`src/rtl/mem_arbiter_pkg.sv`:
```
// Shared types for the unified-memory arbiter.
package mem_arb_pkg;

  typedef enum logic [1:0] {
    IDLE  = 2'd0,
    IBUSY = 2'd1,
    DBUSY = 2'd2
  } arb_state_t;

  function automatic logic isBusy(arb_state_t s);
    return s != IDLE;
  endfunction

endpackage

```
`src/rtl/mem_arbiter_if.sv`:
```
// Request/ack bus between the arbiter (master) and the single-port memory (slave).
interface mem_arbiter_if #(
  parameter int unsigned AW = 32,
  parameter int unsigned DW = 32
) ();

  logic          req;
  logic          we;
  logic [AW-1:0] addr;
  logic [DW-1:0] wdata;
  logic [DW-1:0] rdata;
  logic          ack;

  modport master (output req, we, addr, wdata, input rdata, ack);
  modport slave  (input req, we, addr, wdata, output rdata, ack);

endinterface

```
`src/rtl/flopenr.sv`:
```
// Enabled flop with synchronous active-high reset.
module flopenr #(
  parameter int unsigned WIDTH = 8
) (
  input  logic             clk,
  input  logic             reset,
  input  logic             en,
  input  logic [WIDTH-1:0] d,
  output logic [WIDTH-1:0] q
);

  always_ff @(posedge clk) begin
    if (reset)   q <= '0;
    else if (en) q <= d;
  end

endmodule

```
`src/rtl/mem_arbiter.sv`:
```
// Arbitrates fetch (I) and memory-stage (D) accesses onto one single-port memory,
// with stall generation and a watchdog that aborts accesses whose ack never arrives.
module mem_arbiter
  import mem_arb_pkg::*;
#(
  parameter int unsigned AW      = 32,
  parameter int unsigned DW      = 32,
  parameter int unsigned TIMEOUT = 16
) (
  input  logic          clk,
  input  logic          reset,
  input  logic          ifreq,
  input  logic [AW-1:0] ifaddr,
  output logic [DW-1:0] ifrdata,
  output logic          ifdone,
  input  logic          dreq,
  input  logic          dwe,
  input  logic [AW-1:0] daddr,
  input  logic [DW-1:0] dwdata,
  output logic [DW-1:0] drdata,
  output logic          ddone,
  mem_arbiter_if.master mem,
  output logic          stallF,
  output logic          stallM,
  output logic          err
);

  localparam int unsigned CW = (TIMEOUT > 2) ? $clog2(TIMEOUT) : 1;

  arb_state_t    state;
  arb_state_t    stateNext;
  logic [CW-1:0] wdCount;
  logic          busy;
  logic          abort;
  logic          accDone;
  logic          capI;
  logic          capD;
  logic          reqQ;
  logic          errQ;

  // An access finishes on ack or when the watchdog expires.
  assign busy    = isBusy(state);
  assign abort   = busy && !mem.ack && (wdCount == CW'(TIMEOUT - 1));
  assign accDone = busy && (mem.ack || abort);

  always_ff @(posedge clk) begin
    if (reset) state <= IDLE;
    else       state <= stateNext;
  end

  // D wins from IDLE; on completion the other port is served next so neither starves.
  always_comb begin
    stateNext = state;
    unique case (state)
      IDLE: begin
        if (dreq)       stateNext = DBUSY;
        else if (ifreq) stateNext = IBUSY;
      end
      IBUSY: if (accDone) stateNext = dreq  ? DBUSY : IDLE;
      DBUSY: if (accDone) stateNext = ifreq ? IBUSY : IDLE;
      default: stateNext = IDLE;
    endcase
  end

  always_comb begin
    ifdone  = 1'b0;
    ddone   = 1'b0;
    ifrdata = '0;
    drdata  = '0;
    capI    = (stateNext == IBUSY) && (state != IBUSY);
    capD    = (stateNext == DBUSY) && (state != DBUSY);
    if (!reset && accDone) begin
      if (state == IBUSY) begin
        ifdone  = 1'b1;
        ifrdata = mem.ack ? mem.rdata : '0;
      end else begin
        ddone  = 1'b1;
        drdata = mem.ack ? mem.rdata : '0;
      end
    end
  end

  always_ff @(posedge clk) begin
    if (reset) reqQ <= 1'b0;
    else       reqQ <= isBusy(stateNext);
  end

  flopenr #(.WIDTH(AW)) addrReg (
    .clk(clk), .reset(reset), .en(capI || capD),
    .d(capD ? daddr : ifaddr), .q(mem.addr)
  );

  flopenr #(.WIDTH(1)) weReg (
    .clk(clk), .reset(reset), .en(capI || capD),
    .d(capD && dwe), .q(mem.we)
  );

  flopenr #(.WIDTH(DW)) wdataReg (
    .clk(clk), .reset(reset), .en(capD),
    .d(dwdata), .q(mem.wdata)
  );

  // Count restarts whenever a new access begins (from IDLE or back-to-back).
  always_ff @(posedge clk) begin
    if (reset)                 wdCount <= '0;
    else if (!busy || accDone) wdCount <= '0;
    else                       wdCount <= wdCount + CW'(1);
  end

  always_ff @(posedge clk) begin
    if (reset)      errQ <= 1'b0;
    else if (abort) errQ <= 1'b1;
  end

  assign mem.req = reqQ;
  assign err     = errQ;
  assign stallF  = ifreq & ~ifdone;
  assign stallM  = dreq & ~ddone;

endmodule
```
`src/flat_wrapper.sv`:
```
// flat-port wrapper written by rule: the top's interface ports become plain ports
module mem_arbiter_flat import mem_arb_pkg::*;
#(
  parameter int unsigned AW      = 32,
  parameter int unsigned DW      = 32,
  parameter int unsigned TIMEOUT = 16
)
  (clk, reset, ifreq, ifaddr, ifrdata, ifdone, dreq, dwe, daddr, dwdata, drdata, ddone, stallF, stallM, err, mem_req, mem_we, mem_addr, mem_wdata, mem_rdata, mem_ack);
  mem_arbiter_if #(.AW(AW), .DW(DW)) mem_i ();
  input  logic clk;
  input  logic reset;
  input  logic ifreq;
  input  logic [AW-1:0] ifaddr;
  output logic [DW-1:0] ifrdata;
  output logic ifdone;
  input  logic dreq;
  input  logic dwe;
  input  logic [AW-1:0] daddr;
  input  logic [DW-1:0] dwdata;
  output logic [DW-1:0] drdata;
  output logic ddone;
  output logic stallF;
  output logic stallM;
  output logic err;
  output wire logic [$bits(mem_i.req)-1:0] mem_req;
  output wire logic [$bits(mem_i.we)-1:0] mem_we;
  output wire logic [$bits(mem_i.addr)-1:0] mem_addr;
  output wire logic [$bits(mem_i.wdata)-1:0] mem_wdata;
  input wire logic [$bits(mem_i.rdata)-1:0] mem_rdata;
  input wire logic [$bits(mem_i.ack)-1:0] mem_ack;
  assign mem_req = mem_i.req;
  assign mem_we = mem_i.we;
  assign mem_addr = mem_i.addr;
  assign mem_wdata = mem_i.wdata;
  assign mem_i.rdata = mem_rdata;
  assign mem_i.ack = mem_ack;
  mem_arbiter #(.AW(AW), .DW(DW), .TIMEOUT(TIMEOUT)) u_core (.clk(clk), .reset(reset), .ifreq(ifreq), .ifaddr(ifaddr), .ifrdata(ifrdata), .ifdone(ifdone), .dreq(dreq), .dwe(dwe), .daddr(daddr), .dwdata(dwdata), .drdata(drdata), .ddone(ddone), .mem(mem_i), .stallF(stallF), .stallM(stallM), .err(err));
endmodule
```
`config.mk`:
```
export PLATFORM = ihp-sg13g2
export DESIGN_NAME = mem_arbiter_flat
export DESIGN_NICKNAME = d
export VERILOG_FILES = /design/src/rtl/mem_arbiter_pkg.sv /design/src/rtl/mem_arbiter_if.sv /design/src/rtl/flopenr.sv /design/src/rtl/mem_arbiter.sv /design/src/flat_wrapper.sv
export SDC_FILE = /design/constraint.sdc
export NUM_CORES = 1
export LEC_CHECK = 0
export BUFFER_PORTS_ARGS = -buffer_cell sg13g2_buf_4
export CAP_MARGIN = 20
export CORE_ASPECT_RATIO = 0.5
export CORE_MARGIN = 25
export CORE_UTILIZATION = 45
export CTS_BUF_LIST = sg13g2_buf_16
export CTS_CLUSTER_SIZE = 6
export DETAILED_ROUTE_END_ITERATION = 8
export PLACE_DENSITY = 0.82
export REMOVE_ABC_BUFFERS = 1
export SLEW_MARGIN = 20
export SYNTH_ARGS = -nofsm -noshare
export SYNTH_HDL_FRONTEND = slang
export SYNTH_SLANG_ARGS = --single-unit
```
`constraint.sdc`:
```
create_clock -name clk -period 1.44 [get_ports clk]
set_input_delay 0.144 -clock clk [delete_from_list [all_inputs] [get_ports clk]]
set_output_delay 0.144 -clock clk [all_outputs]
set_load 0.1 [all_outputs]
```
==> run metrics, run 1 <==
CTS root buf buf_16; Tapcell Cnt 0; CP startpoint u_core.wdCount[1]$_SDFF_PP0_; hold crit path type input pin to register; first-pass GRT wire length 38700 um; insertion delay to the later sink of the worst-skew pair 0.22 ns; top-count cell post-synth nand2_1; mux cell area share after synthesis 0.258%; drt first pass iters 5; maxcap violations 0; Inst Count DP 858; clock group share of total power 33.8%; xor/xnor share of the synthesized area 0.620%; Metal3 wire length 11800 um; Main synth FF type dfrbpq_1; clock skew 0.00868 ns; DP Area 0.0117 mm^2; post-route DRC violation count 0; Max Slew Vio Count 0; clock-pin slew on the worst setup and hold paths 0.02 ns; maximum net fanout on the critical path 8; fin crit period 1.41 ns; WL Metal2 15000 um; Worst IR Drop VDD 40500 uV; # port buffers 268; nets 1015; number of global-route vias before repair 4734; Tot Pwr 0.00713 W; CTS H-Tree Depth 4; final period utilization 98.0%; Cell Rows 22; cells on worst reg2reg path 9; ant diodes 0; Synth top area share 50.9%; Synth Register Bits 73; Critical Path RT 1.49 ns; critical path class register to register; Logic pwr share 23.7%; ANT nets after route 0; area leader, netlist dfrbpq_1; PwrDens 564 mW/mm^2; Psw 0.00189 W; GRT overflow 0; Hold Slack 0.0985 ns; Core Util, Final 86.2%; hold path cells 2; synthesized cell area 0.00703 mm^2; leading post-synthesis cells by cell area dfrbpq_1 51%, nand2_1 14%, a21oi_1 8.8%; Setup violations, final 0; die area 0.0314 mm^2; Mapped Cells 486; ratio of cells with drive above 1 in the final layout 35.8%; wire length on Metal4 831 um; Total GRT Usage 11.3%; outcome complete, but fails checks; Seq/Total Area, Yosys 50.9%; hold-fix buffers at CTS 0; Starting Density 48.0%; initial antenna violation count 0; design area 0.0126 mm^2; pins over their fanout limit 1; simple-gate share of the synthesized area 24.0%; synth cell count leaders 132 x nand2_1, 77 x nor2_1, 73 x dfrbpq_1; # IOs 269; Final HPWL DP 23000 um; Die H 138 um; Max Clk Rate 0.709 GHz; Slew HR 87.2%; CP arrival 1.47 ns; Vias/cell 5.35; failing checks fanout limit; Worst-Margin Slew 0.321 ns; worst flop-to-flop path startpoint u_core.wdCount[1]$_SDFF_PP0_; clock sink count 73; sequential group share of total power 42.5%; DR vias 4737; yosys warns 1; WL final 27700 um; Mapped Avg Cell Area 14.5 um^2; synth unique cells 24; leakage 258 nW; largest family of logic cells by synthesized area simple AND/OR/NAND/NOR gates; complex-gate fraction of the synthesized area 16.0%; crit start category register; Layout area overhead 79.8%; core area 0.0146 mm^2; pin count of the biggest net entering global routing 17; Max Root-Sink Buffers 2; Non-Filler Instances 886; Final Hold Fails 0; gpl congestion 0.682; FILL cells 533; CTS buffer count 17; initial drt markers 429; Int Power 0.00525 W; hold_sp reset; crit end category register; CTS tree done; sw frac 26.4%; DR WL/cell 31.3 um; Die W 227 um
per-layer routing:
| metal | global-route usage [%] | part of all wire, % |
|---|---|---|
| Metal5 | 0 | 0 |
| Metal4 | 0.250 | 3.0 |
| Metal2 | 28.2 | 54 |
| Metal3 | 17.7 | 43 |
what timing repair did:
| action | CTS | global route |
|---|---|---|
| gates cloned | 0 | 0 |
| setup endpoints to repair | 9 | 67 |
| resized for setup | 3 | 23 |
| setup buffers | 3 | 1 |
| pin swaps | 2 | 4 |
cells by family after synthesis:
group                  after synthesis
multiplexers                         1
AND/OR/NAND/NOR                    227
AO/OA/AOI/OAI                      104
flip-flops                          73
XOR/XNOR                             3
other                                1
buffers and inverters               77
through the flow:
stage	setup TNS, ns	worst slack [ns]
floorplan	-75.29	-1.23
global placement	0	0.165
detailed placement	-0.174	-0.0664
CTS	0	0.0131
global route	-0.349	-0.0746
finish	0	0.0287
power groups by stage:
stage                     Sequential [W]  Combinational [W]  Clock [W]
final                            0.00303            0.00169    0.00241
after global routing             0.00304            0.00178    0.00251
after CTS                        0.00303            0.00166    0.00243
after detailed placement         0.00305            0.00164          0
after global placement           0.00304            0.00162          0
after floorplan                  0.00360           0.000421          0
worst paths after layout:
check	slack, ns	end
worst max-delay path	0.03	u_core.addrReg.q[20]$_SDFFE_PP0P_
worst min-delay path	0.1	u_core.wdataReg.q[7]$_SDFFE_PP0P_
worst max register to register	0.03	u_core.addrReg.q[20]$_SDFFE_PP0P_
worst min register to register	0.29	u_core.err$_SDFFE_PP0P_
layout make-up:
type	instances	area, um^2	area share, %
clock buffers	17	771	6.10
multi-input cells	335	2910	23.1
repair buffers	345	4610	36.5
flip-flops and latches	73	3580	28.3
clock inverters	7	38.1	0.302
tie cells	73	530	4.19
inverters	36	196	1.55
flip-flops by register name, indices dropped and copies added (netlist names):
| register | flops |
|---|---|
| u_core.addrReg.q | 32 |
| u_core.err | 1 |
| u_core.mem.req | 1 |
| u_core.state | 2 |
| u_core.wdCount | 4 |
| u_core.wdataReg.q | 32 |
| u_core.weReg.q | 1 |
layout by cell type (no fill, tap or decap), types with 3 or more instances in the layout:
master	instances
tiehi	73
nand3_1	3
buf_4	276
nor2b_1	3
a221oi_1	32
a21oi_1	67
nor2_1	77
buf_2	11
dfrbpq_1	73
and2_1	3
buf_8	5
buf_1	53
nor3_2	3
nand2_2	3
buf_16	17
nand2_1	129
inv_1	43
worst max-delay path, cell delays in order (launching register included):
cell and delay, ns:
dfrbpq_1 0.21, nand4_1 0.07, buf_2 0.10, nand2_2 0.09, a22oi_1 0.20, buf_1 0.14, buf_4 0.12, buf_4 0.11
a21oi_1 0.05, a221oi_1 0.17
Power figures use the tool's default switching activity.
==> run 2: changes to the inputs <==
==> constraint.sdc (replaced) <==
create_clock -name clk -period 1.44 [get_ports clk]
set_input_delay 0.144 -clock clk [delete_from_list [all_inputs] [get_ports clk]]
set_output_delay 0.144 -clock clk [all_outputs]
set_load 0.01 [all_outputs]
==> run 2 against run 1 <==
Against the previous run:
- the flow still finishes with violations (fanout limit)
- critical path depth shrank 1
- non-clock buffer count fell by 7
- sequential share of layout area up 0.40 points
- worst setup slack improved by 0.038 ns
- combinational power is 42% lower
- wire length is 3.3% lower
- power down 10%
- design area is 1.3% lower
- utilization fell by 1.2 points
- sequential power about the same
- maximum frequency increased by 2.8%
- first-iteration DRC count shrank 18%
- critical endpoint is now u_core.addrReg.q[12]$_SDFFE_PP0P_
- highest routed layer unchanged
==> run metrics, run 2 (synthesis results as in run 1) <==
Worst-Margin Slew 0.324 ns; insertion delay to the later sink of the worst-skew pair 0.21 ns; Max Clk Rate 0.728 GHz; Hold Slack 0.105 ns; crit start category register; GRT overflow 0; WL Metal2 14900 um; Die W 227 um; number of global-route vias before repair 4738; clock skew 0.00478 ns; nets 1008; Total GRT Usage 11.1%; Slew HR 87.1%; fin crit period 1.37 ns; commonest non-fill, non-tap cell in the layout buf_4; Worst IR Drop VDD 10600 uV; Core Util, Final 85.1%; ratio of cells with drive above 1 in the final layout 34.5%; CTS H-Tree Depth 4; setup_tns 0 ns; Tapcell Cnt 0; Metal3 wire length 11400 um; Starting Density 48.0%; failing checks fanout limit; leakage 262 nW; hold crit path type input pin to register; hold-fix buffers at CTS 0; final period utilization 95.3%; outcome complete, but fails checks; pin count of the biggest net entering global routing 17; Final HPWL DP 23200 um; CTS buffer count 17; Max Slew Vio Count 0; initial drt markers 353; Cell Rows 22; maximum net fanout on the critical path 8; ANT nets after route 0; Vias/cell 5.31; clock sink count 73; gpl congestion 0.686; core area 0.0146 mm^2; die area 0.0314 mm^2; critical path class register to register; CP arrival 1.45 ns; maxcap violations 0; drt first pass iters 4; first-pass GRT wire length 38300 um; WL final 26800 um; most frequent cells in the layout 273 x buf_4, 131 x nand2_1, 77 x nor2_1; crit end category register; Final Hold Fails 0; Layout area overhead 77.4%; CTS tree done; RSZ-0062 raised after global routing false; Largest regs u_core.addrReg.q x32, u_core.wdataReg.q x32, u_core.wdCount x4; wire length on Metal4 506 um; DR WL/cell 30.5 um; CTS root buf buf_16; Max Root-Sink Buffers 2; ant diodes 0; post-route DRC violation count 0; DR vias 4669; # IOs 269; initial antenna violation count 0; PwrDens 514 mW/mm^2; clock-pin slew on the worst setup and hold paths 0.02 ns; Die H 138 um; # port buffers 268; pins over their fanout limit 1; Critical Path RT 1.52 ns; Setup violations, final 0
[run 2: path summary, 6_finish.rpt]
kind | slack [ns] | cells past startpoint | endpoint | from
worst max-delay path | 0.07 | 8 | u_core.addrReg.q[12]$_SDFFE_PP0P_ | u_core.wdCount[1]$_SDFF_PP0_
worst min-delay path | 0.10 | 3 | u_core.wdataReg.q[31]$_SDFFE_PP0P_ | dwdata[31]
worst max register to register | 0.07 | 8 | u_core.addrReg.q[12]$_SDFFE_PP0P_ | u_core.wdCount[1]$_SDFF_PP0_
worst min register to register | 0.30 | 2 | u_core.wdataReg.q[1]$_SDFFE_PP0P_ | u_core.wdataReg.q[1]$_SDFFE_PP0P_
[run 2: layout make-up]
cell class	count	area (um^2)
Timing Repair Buffer	338	4470
Clock inverter	7	38.1
Tie cell	73	530
Sequential cell	73	3580
Inverter	36	196
Clock buffer	17	771
Multi-Input combinational cell	335	2890
Fill cell	554	2180
[run 2: worst max-delay path, stage by stage, from the launching register on]
cell      delay [ns]
dfrbpq_1        0.22
nand4_1         0.22
buf_1           0.12
nand2_2         0.06
nand2b_1        0.10
buf_1           0.14
buf_1           0.17
a21oi_1         0.12
a221oi_1        0.09
[run 2: metal layers]
| layer | global-route usage (%) | up-vias | part of all wire, % |
|---|---|---|---|
| Metal1 | - | 2360 | - |
| Metal2 | 28.8 | 2213 | 56 |
| Metal3 | 16.9 | 96 | 42 |
| Metal4 | 0.0972 | 0 | 1.9 |
| Metal5 | 0 | - | 0 |
[run 2: timing repair]
action / CTS / global route
setup endpoints to repair: 4 / 56
gates resized for setup: 1 / 7
setup buffers: 2 / 2
pin swaps: 1 / 1
[run 2: report_power, final]
group	internal, W	switching, W
Clock	0.00171	0.000678
Sequential	0.00297	0.0000639
Combinational	0.000516	0.000463
[run 2: stage by stage]
stage	power (W)	setup WS, ns	area [um^2]	cells
5_1_grt	0.00661	0.00415	12500	879
3_5_place_dp	0.00401	0.0415	11600	851
6_report	0.00640	0.0670	12500	879
2_1_floorplan	0.00338	-0.873	7170	517
3_3_place_gp	0.00399	0.151	11600	851
4_1_cts	0.00642	0.00549	12400	877
